### config.mk
export PLATFORM = ihp-sg13g2
export DESIGN_NAME = fft_res_reader
export DESIGN_NICKNAME = d
export VERILOG_FILES = /design/src/rtl/fft_res_reader.sv
export SDC_FILE = /design/constraint.sdc
export NUM_CORES = 1
export LEC_CHECK = 0
export CORE_MARGIN = 30
export CORE_UTILIZATION = 25
export CTS_BUF_LIST = sg13g2_buf_4
export CTS_CLUSTER_SIZE = 7
export DETAILED_ROUTE_END_ITERATION = 10
export DONT_BUFFER_PORTS = 1
export MAX_ROUTING_LAYER = Metal4
export PLACE_DENSITY_LB_ADDON = 0.25
export SYNTH_ARGS = -nofsm -noshare
export SYNTH_HDL_FRONTEND = slang
export SYNTH_SLANG_ARGS = --single-unit
### constraint.sdc
create_clock -name clk -period 1.7 [get_ports clk]
set_input_delay 0.085 -clock clk [delete_from_list [all_inputs] [get_ports clk]]
set_output_delay 0.085 -clock clk [all_outputs]
set_load 0.02 [all_outputs]
### src/rtl/fft_res_reader.sv
// Streams one FFT result frame over valid/ready, through a 4-deep FIFO.
// Define FFT_MAG_OUT_EN to add the |re|+|im| out_mag port.
module fft_res_reader #(
  parameter int N_POINTS = 128,
  parameter int ADDR_W   = 7,
  parameter int DW       = 8
) (
  input  logic              clk,
  input  logic              rst_n,
  input  logic              fft_done,
  output logic [ADDR_W-1:0] res_addr,
  output logic              res_rd,
  input  logic [2*DW-1:0]   fft_res,
  output logic              out_valid,
  input  logic              out_ready,
  output logic [DW-1:0]     out_re,
  output logic [DW-1:0]     out_im,
  output logic [ADDR_W-1:0] out_bin,
  output logic              out_last,
`ifdef FFT_MAG_OUT_EN
  output logic [DW:0]       out_mag,
`endif
  output logic              busy,
  output logic              frame_done,
  output logic              overrun
);

  localparam logic [1:0] IDLE  = 2'd0;
  localparam logic [1:0] READ  = 2'd1;
  localparam logic [1:0] DRAIN = 2'd2;

  localparam logic [ADDR_W-1:0] LAST =
    ADDR_W'(N_POINTS - 1);

  logic [1:0]        state;
  logic [ADDR_W-1:0] addr_q;
  logic              have_rd;
  logic              rd_q;
  logic [2:0]        count;
  logic [1:0]        wptr;
  logic [1:0]        rptr;
  logic              start;
  logic              push;
  logic              pop;
  logic              last_rd;
  logic              last_pop;

  logic [DW-1:0] re_mem [4];
  logic [DW-1:0] im_mem [4];

  assign start = fft_done && (state == IDLE);
  assign busy  = (state != IDLE);

  // Credits cover both stored entries and the read still in flight.
  assign res_rd = (state == READ) &&
                  ((count + {2'b0, rd_q}) < 3'd4);

  // addr_q holds the last issued address so a stall parks on it.
  assign res_addr = (res_rd && have_rd) ?
                    addr_q + ADDR_W'(1) : addr_q;

  assign last_rd   = res_rd && (res_addr == LAST);
  assign push      = rd_q;
  assign out_valid = (count != 3'd0);
  assign pop       = out_valid && out_ready;
  assign last_pop  = pop && (out_bin == LAST);
  assign out_last  = out_valid && (out_bin == LAST);
  assign out_re    = re_mem[rptr];
  assign out_im    = im_mem[rptr];

  always_ff @(posedge clk or negedge rst_n) begin
    if (!rst_n) begin
      state      <= IDLE;
      frame_done <= 1'b0;
      overrun    <= 1'b0;
    end else begin
      frame_done <= last_pop;
      if (fft_done && state != IDLE)
        overrun <= 1'b1;
      unique case (1'b1)
        (state == IDLE):  if (fft_done) state <= READ;
        (state == READ):  if (last_rd) state <= DRAIN;
        (state == DRAIN): if (last_pop) state <= IDLE;
        default:          state <= IDLE;
      endcase
    end
  end

  always_ff @(posedge clk or negedge rst_n) begin
    if (!rst_n) begin
      addr_q  <= '0;
      have_rd <= 1'b0;
      rd_q    <= 1'b0;
    end else begin
      rd_q <= res_rd;
      if (start) begin
        addr_q  <= '0;
        have_rd <= 1'b0;
      end else if (res_rd) begin
        addr_q  <= res_addr;
        have_rd <= 1'b1;
      end
    end
  end

  always_ff @(posedge clk or negedge rst_n) begin
    if (!rst_n) begin
      count   <= 3'd0;
      wptr    <= 2'd0;
      rptr    <= 2'd0;
      out_bin <= '0;
    end else begin
      unique case ({push, pop})
        2'b10:   count <= count + 3'd1;
        2'b01:   count <= count - 3'd1;
        default: count <= count;
      endcase
      if (push) wptr <= wptr + 2'd1;
      if (pop) begin
        rptr    <= rptr + 2'd1;
        out_bin <= out_bin + ADDR_W'(1);
      end else if (start) begin
        out_bin <= '0;
      end
    end
  end

  always_ff @(posedge clk or negedge rst_n) begin
    if (!rst_n) begin
      for (int i = 0; i < 4; i++) begin
        re_mem[i] <= '0;
        im_mem[i] <= '0;
      end
    end else if (push) begin
      re_mem[wptr] <= fft_res[2*DW-1:DW];
      im_mem[wptr] <= fft_res[DW-1:0];
    end
  end

`ifdef FFT_MAG_OUT_EN
  logic [DW:0] mag_mem [4];
  logic [DW:0] mag_in;

  function automatic logic [DW:0] abs_ext(
    input logic [DW-1:0] v
  );
    logic [DW:0] s;
    s = {v[DW-1], v};
    return v[DW-1] ? -s : s;
  endfunction

  // One extra bit keeps |-2**(DW-1)| exact.
  assign mag_in = abs_ext(fft_res[2*DW-1:DW]) +
                  abs_ext(fft_res[DW-1:0]);
  assign out_mag = mag_mem[rptr];

  always_ff @(posedge clk or negedge rst_n) begin
    if (!rst_n) begin
      for (int i = 0; i < 4; i++)
        mag_mem[i] <= '0;
    end else if (push) begin
      mag_mem[wptr] <= mag_in;
    end
  end
`endif

endmodule

==> key figures, run 1 <==
Logic synthesis
  • Area contributors post-synth: dfrbpq_1 (57%), mux2_1 (15%), mux4_1 (7.9%)
  • Synth warnings: 1
  • Compound-Gate Fraction of Synth Area: 0.0479
  • Top-count cell post-synth: dfrbpq_1
  • Xor/xnor share of the synthesized area: 0.0318
  • Syn_area_per_cell: 24.2 um^2
  • Synth cell count leaders: dfrbpq_1 (91), mux2_1 (66), nand3_1 (18)
  • Synth Cell Area: 7760 um^2
  • Synth cell types: 29
  • Primary FF master, synth: dfrbpq_1
  • Sequential area share after synthesis: 0.575
  • Post-synth top area share: 0.575
  • Post-synthesis mux area share: 0.233
  • Cell taking the most area after synthesis: dfrbpq_1
  • Syn nets: 341
  • Mapped Cells: 321
  • Simple-gate share of the synthesized area: 0.0821
  • Largest family of logic cells by synthesized area: multiplexers
  • Post-synthesis register bit count: 91

Route
  • DR WL Metal3: 6740 um
  • Routed Antenna Nets: 0
  • Routed vias/inst: 6.96
  • Final WL: 14400 um
  • WL per Instance: 39.1 um
  • DRC viols: 0
  • Metal4 WL: 107 um
  • DR iter-0 viols: 67
  • Wire length on Metal2: 7590 um
  • Vias: 2568
  • First-pass detailed-route iteration total: 4

Timing
  • Clock Skew: 0.00562 ns
  • Final Hold Fails: 0
  • Slew margin rel.: 0.858
  • Tmin final: 1.50 ns
  • Post-Route Setup TNS: 0 ns
  • RSZ-0062 raised after global routing: no
  • Final period utilization: 0.884
  • Slew @ Worst Pin: 0.356 ns
  • Max Slew Vio Count: 0
  • Fmax: 0.666 GHz
  • Max-fanout violation count: 2
  • Final setup fails: 0

Critical path
  • Crit end category: primary output
  • Crit-path max cell delay: 0.27 ns
  • R2R Path End: re_mem[10]
  • CP Data Arrival Time: 1.42 ns
  • Origin of the critical flop-to-flop path: push
  • FF-to-FF setup slack: 0.42 ns
  • Critical path class: flip-flop to primary output
  • CP startpoint kind: flip-flop
  • CP cell instances: nand3_1, xor2_1, buf_1, nand3_1, xnor2_1
  • Reg2reg path depth: 4
  • Critical Path RT: 1.62 ns
  • CP dominant cell by count: nand3_1
  • Critical Path Slowest Stage Cell: dfrbpq_1
  • Worst Path Max Fanout: 8

Floorplan
  • Num ports: 56
  • Die Height: 236 um
  • Row count: 46
  • Die Wd: 236 um
  • Core Region: 30500 um^2
  • Initial core utilization: 0.254
  • Die Area: 55800 um^2
  • Tap Cells: 0

Outcome
  • Failing checks: max-fanout violations
  • Outcome: finished, violations left

Placed design
  • GP Congestion: 0.612
  • Dpl hpwl: 10500 um
  • I/O Buffers: 0
  • Inst Count DP: 326

Power and ir drop
  • Sw frac: 0.211
  • Power Internal: 3910 uW
  • Sequential share of power: 0.641
  • Combinational Power Share: 0.189
  • Peak supply drop: 8160 uV
  • P_sw: 1050 uW
  • Power Density: 591 nW/um^2
  • Lkg Pwr: 1.43 uW
  • Clock network power share: 0.170

Final layout
  • Final std cells w/o fill: 369
  • P&R area growth vs syn: 8.19%
  • Share of layout cells above drive strength 1: 0.0678
  • Nets: 386
  • Fill cell count: 1998
  • # diodes: 0

Global routing
  • Global-route wire length before repair: 21800 um
  • Initial antenna violation count: 0
  • Vias in the first global route: 2908
  • Total grt overflow: 0
  • Largest net degree at the start of global routing: 85
  • Total track usage: 0.0492

Clock tree
  • Post-CTS sizing: 0
  • Worst-Skew Late Latency: 0.29 ns
  • Num CTS Buffers: 17
  • CTS tree: done
  • Clock Tree Buf Depth: 2
  • Clock sink count: 91
  • Clk root buf: buf_4
  • Number of H-tree levels: 4
  • Reg clk slew, reported paths: 0.05 ns

Hold path
  • Hold Path Class: primary input to flip-flop
  • Min-delay src: fft_done
  • Hold Path Stages: 2
  • WHS Endpoint: have_rd

Flow run
  • Max-Cap Viols: 0
-- kinds of logic after synthesis --
logic type / Yosys count
buffers and inverters: 27
XOR/XNOR: 17
multiplexers: 82
AND/OR/NAND/NOR: 68
flip-flops: 91
AO/OA/AOI/OAI: 36
-- cells in the final DEF (no fill, tap or decap) --
cell type	synthesis	routed
nor2b_1	4	4
buf_1	12	18
nand4_1	5	5
or3_2	1	1
nor3_1	5	5
a22oi_1	7	7
or3_1	2	2
nand3b_1	2	2
buf_2	3	3
nand2_1	12	12
mux4_1	16	16
nand2b_1	6	6
nor2_1	4	4
xnor2_1	12	12
nand3_1	18	18
a21oi_1	11	11
mux2_1	66	66
or2_1	2	2
dlygate4sd3_1	0	20
o21ai_1	9	9
buf_4	0	18
a21o_1	9	9
xor2_1	5	5
and2_1	2	2
buf_16	1	1
nor3_2	1	1
nor2_2	1	1
and3_1	3	3
inv_1	10	15
dfrbpq_1	91	91
-- cell type report --
class / instances / area (um^2) / share of cell area
Clock inverter: 5 / 27.2 / 0.00324
Inverter: 10 / 54.4 / 0.00649
Sequential cell: 91 / 4460 / 0.531
Clock buffer: 17 / 247 / 0.0294
Multi-Input combinational cell: 203 / 3060 / 0.365
Timing Repair Buffer: 43 / 544 / 0.0649
-- power by group through the flow --
stage	Clock, uW	Sequential (uW)	Combinational [uW]
detailed placement	0	3220	895
finish	845	3180	936
floorplan	0	3130	796
CTS	879	3180	937
global placement	0	3220	892
global route	961	3190	1010
-- state kept, by name, indices dropped and copies added (netlist names) --
name        cells
overrun         1
frame_done      1
wptr            2
addr_q          7
re_mem         32
rptr            2
count           3
im_mem         32
out_bin         7
push            1
have_rd         1
state           2
-- routing by layer --
layer / up-vias / part of all wire / global-route usage
Metal5: - / 0 / -
Metal4: 0 / 0.0074 / 0.000946
Metal3: 14 / 0.47 / 0.0614
Metal2: 1210 / 0.53 / 0.0819
Metal1: 1344 / - / -
-- timing repair --
item,in CTS,in global routing
setup buffers,0,0
endpoints found under the hold margin,79,2
hold buffers,19,2
-- worst max-delay path by stage --
stage              from          end  slack, ns  depth (start not counted)
2_1_floorplan      push  res_addr[6]       0.52                          5
3_3_place_gp       push   re_mem[14]       0.44                          4
3_5_place_dp       push   im_mem[14]       0.40                          4
4_1_cts        count[0]  res_addr[3]       0.16                          5
5_1_grt        count[0]  res_addr[0]       0.01                          5
6_report       count[0]  res_addr[3]       0.20                          5
-- stage by stage --
step	total power (uW)	hold slack [ns]	cell area, um^2	util	setup slack (ns)
final	4960	0.0606	8390	0.275	0.198
after global routing	5170	0.0429	8390	0.275	0.0124
after CTS	5000	-0.0556	8330	0.273	0.161
after detailed placement	4110	0.217	7750	0.254	0.399
after global placement	4110	0.217	7750	0.254	0.439
after floorplan	3930	0.182	7760	-	0.525
-- critical path, delay by kind of cell, from the launching register on --
kind / cells / cell delay [ns]
flip-flops: 1 / 0.27
XOR/XNOR: 2 / 0.41
AND/OR/NAND/NOR: 2 / 0.26
buffers and inverters: 1 / 0.19
(Power assumes the default switching activity.)
==> run 2: changes to the inputs <==
- ABC_AREA: default -> 1
- PLACE_DENSITY: default -> 0.49
- PLACE_DENSITY_LB_ADDON: 0.25 -> default
==> key figures, run 2 <==
Final layout
  • Final std cells w/o fill: 561
  • Commonest non-fill, non-tap cells in the layout: nand2_1 (122), dfrbpq_1 (88), o21ai_1 (77)
  • # diodes: 0
  • Regs by FF count: im_mem: 32 flops, re_mem: 32 flops
  • Nets: 578
  • Share of layout cells above drive strength 1: 0.0660
  • Most common cell after layout, fill and taps aside: nand2_1
  • Post-route cell area: 8550 um^2
  • P&R area growth vs syn: 12.8%

Timing
  • Max-fanout violation count: 1
  • Final setup fails: 0
  • Clock Skew: 0.00789 ns
  • Slew @ Worst Pin: 0.334 ns
  • Fmax: 0.640 GHz
  • Slew margin rel.: 0.867
  • Final Hold Fails: 0
  • Final period utilization: 0.920
  • Max Slew Vio Count: 0
  • Tmin final: 1.56 ns
  • Hold slack: 0.0760 ns

Logic synthesis
  • Synth cell count leaders: nand2_1 (123), dfrbpq_1 (91), o21ai_1 (77)
  • Post-synthesis register bit count: 91
  • Sequential area share after synthesis: 0.588
  • Area contributors post-synth: dfrbpq_1 (59%), nand2_1 (12%), o21ai_1 (9.2%)
  • Post-synth top area share: 0.588
  • Top-count cell post-synth: nand2_1
  • Syn nets: 494
  • Cell taking the most area after synthesis: dfrbpq_1
  • Primary FF master, synth: dfrbpq_1
  • Synth cell types: 22
  • Syn_area_per_cell: 16.0 um^2
  • Mapped Cells: 474
  • Synth Cell Area: 7580 um^2
  • Synth warnings: 1

Flow run
  • Max-Cap Viols: 0

Route
  • Final WL: 16000 um
  • DRC viols: 0
  • WL per Instance: 28.5 um
  • Vias: 3356
  • Routed vias/inst: 5.98
  • DR iter-0 viols: 109
  • First-pass detailed-route iteration total: 6
  • Routed Antenna Nets: 0

Floorplan
  • Num ports: 56
  • Die Wd: 234 um
  • Die Height: 234 um
  • Core Region: 29600 um^2
  • Die Area: 54800 um^2
  • Initial core utilization: 0.256
  • Tap Cells: 0
  • Row count: 45

Power and ir drop
  • Lkg Pwr: 1.34 uW
  • P_sw: 2510 uW
  • Sequential share of power: 0.587
  • Peak supply drop: 12100 uV
  • Power Density: 924 nW/um^2
  • Clock network power share: 0.108
  • Combinational Power Share: 0.305
  • Power Internal: 5390 uW
  • Sw frac: 0.318

Global routing
  • Total grt overflow: 0
  • Vias in the first global route: 3521
  • Largest net degree at the start of global routing: 35
  • Global-route wire length before repair: 23800 um
  • Initial antenna violation count: 0
  • Total track usage: 0.0535

Placed design
  • Dpl hpwl: 11200 um
  • Post-Place Cell Area: 7740 um^2
  • Inst Count DP: 496
  • I/O Buffers: 0
  • GP Congestion: 0.636

Clock tree
  • Number of H-tree levels: 4
  • Worst-Skew Late Latency: 0.29 ns
  • Num CTS Buffers: 17
  • Reg clk slew, reported paths: 0.05 ns
  • Clock sink count: 91
  • CTS tree: done
  • Clk root buf: buf_4
  • Clock Tree Buf Depth: 2

Critical path
  • Critical path class: flip-flop to primary output
  • Crit end category: primary output
  • CP startpoint kind: flip-flop
  • Critical Path RT: 1.62 ns
  • Worst Path Max Fanout: 3
  • CP Data Arrival Time: 1.48 ns

Outcome
  • Failing checks: max-fanout violations
  • Outcome: finished, violations left

Hold path
  • Hold Path Class: primary input to flip-flop
[run 2: changes by cell type in the layout (fill, tap and decap cells not counted), moves of 4 or more]
cell and change:
a21o_1 -8, mux4_1 -16, nor3_1 -4, nand2_1 +110, nand3_1 -6, a22oi_1 +10, mux2_1 -66, buf_1 +46
a21oi_1 +22, inv_1 +33, xnor2_1 -7, o21ai_1 +68, nor2_1 +15, inv_2 +4
[run 2: repair_timing]
action                                 in CTS  in global routing
setup endpoints to repair                   0                  4
resized for setup                           0                  7
hold buffers                               22                  0
setup buffers                               0                  6
endpoints found under the hold margin      82                  0
[run 2: area by class of cell]
cell class,count,area [um^2]
fill,2019,21000
sequential,91,4460
multi-input combinational,311,2680
timing repair buffer,89,851
inverter,48,274
clock buffer,17,247
clock inverter,5,27.2
[run 2: power by group through the flow]
| stage | combinational [uW] | clock (uW) | sequential, uW |
|---|---|---|---|
| after global placement | 2320 | 0 | 4650 |
| final | 2410 | 853 | 4640 |
| after CTS | 2450 | 883 | 4640 |
| after global routing | 2750 | 959 | 4710 |
| after floorplan | 1680 | 0 | 4540 |
| after detailed placement | 2380 | 0 | 4670 |
[run 2: critical path: stages (launching register included)]
cell and delay, ns:
dfrbpq_1 0.20, inv_4 0.03, nor2_2 0.07, nor2b_2 0.14, nand4_1 0.21, nor3_2 0.15
nand3_1 0.14, xor2_1 0.16, inv_2 0.09
[run 2: per-stage QoR]
| stage | setup WS [ns] | util | total power (uW) | TNS, ns |
|---|---|---|---|---|
| global route | -0.0108 | 0.289 | 8420 | -0.0139 |
| detailed placement | 0.341 | 0.262 | 7050 | 0 |
| floorplan | 0.522 | - | 6230 | 0 |
| CTS | 0.0285 | 0.283 | 7970 | 0 |
| global placement | 0.387 | 0.262 | 6980 | 0 |
| finish | 0.137 | 0.289 | 7900 | 0 |
[run 2: per-layer routing]
layer   GRT usage  vias up  wire length, um
Metal1          -     1791                -
Metal2     0.0863     1544             8150
Metal4          0        0              106
Metal3     0.0697       21             7750
Metal5          -        -                0
[run 2: final timing paths]
kind	cells after the start	end	slack (ns)	startpoint
worst max-delay path	8	res_addr[6]	0.14	state[0]
worst min-delay path	3	rptr[0]	0.08	out_ready
worst max register to register	10	state[0]	0.38	state[0]
worst min register to register	2	im_mem[10]	0.29	im_mem[10]
max in group asynchronous	4	re_mem[15]	0.77	rst_n
min in group asynchronous	1	addr_q[5]	0.31	rst_n
[run 2: cell families (layout without fill, tap and decap cells)]
kind of cell / count (synthesis) / in the layout / share of synthesized area
compound gates: 128 / 128 / 0.158
simple gates: 174 / 174 / 0.178
flops: 91 / 91 / 0.588
xor+xnor: 9 / 9 / 0.0172
buf+inv: 72 / 159 / 0.0587
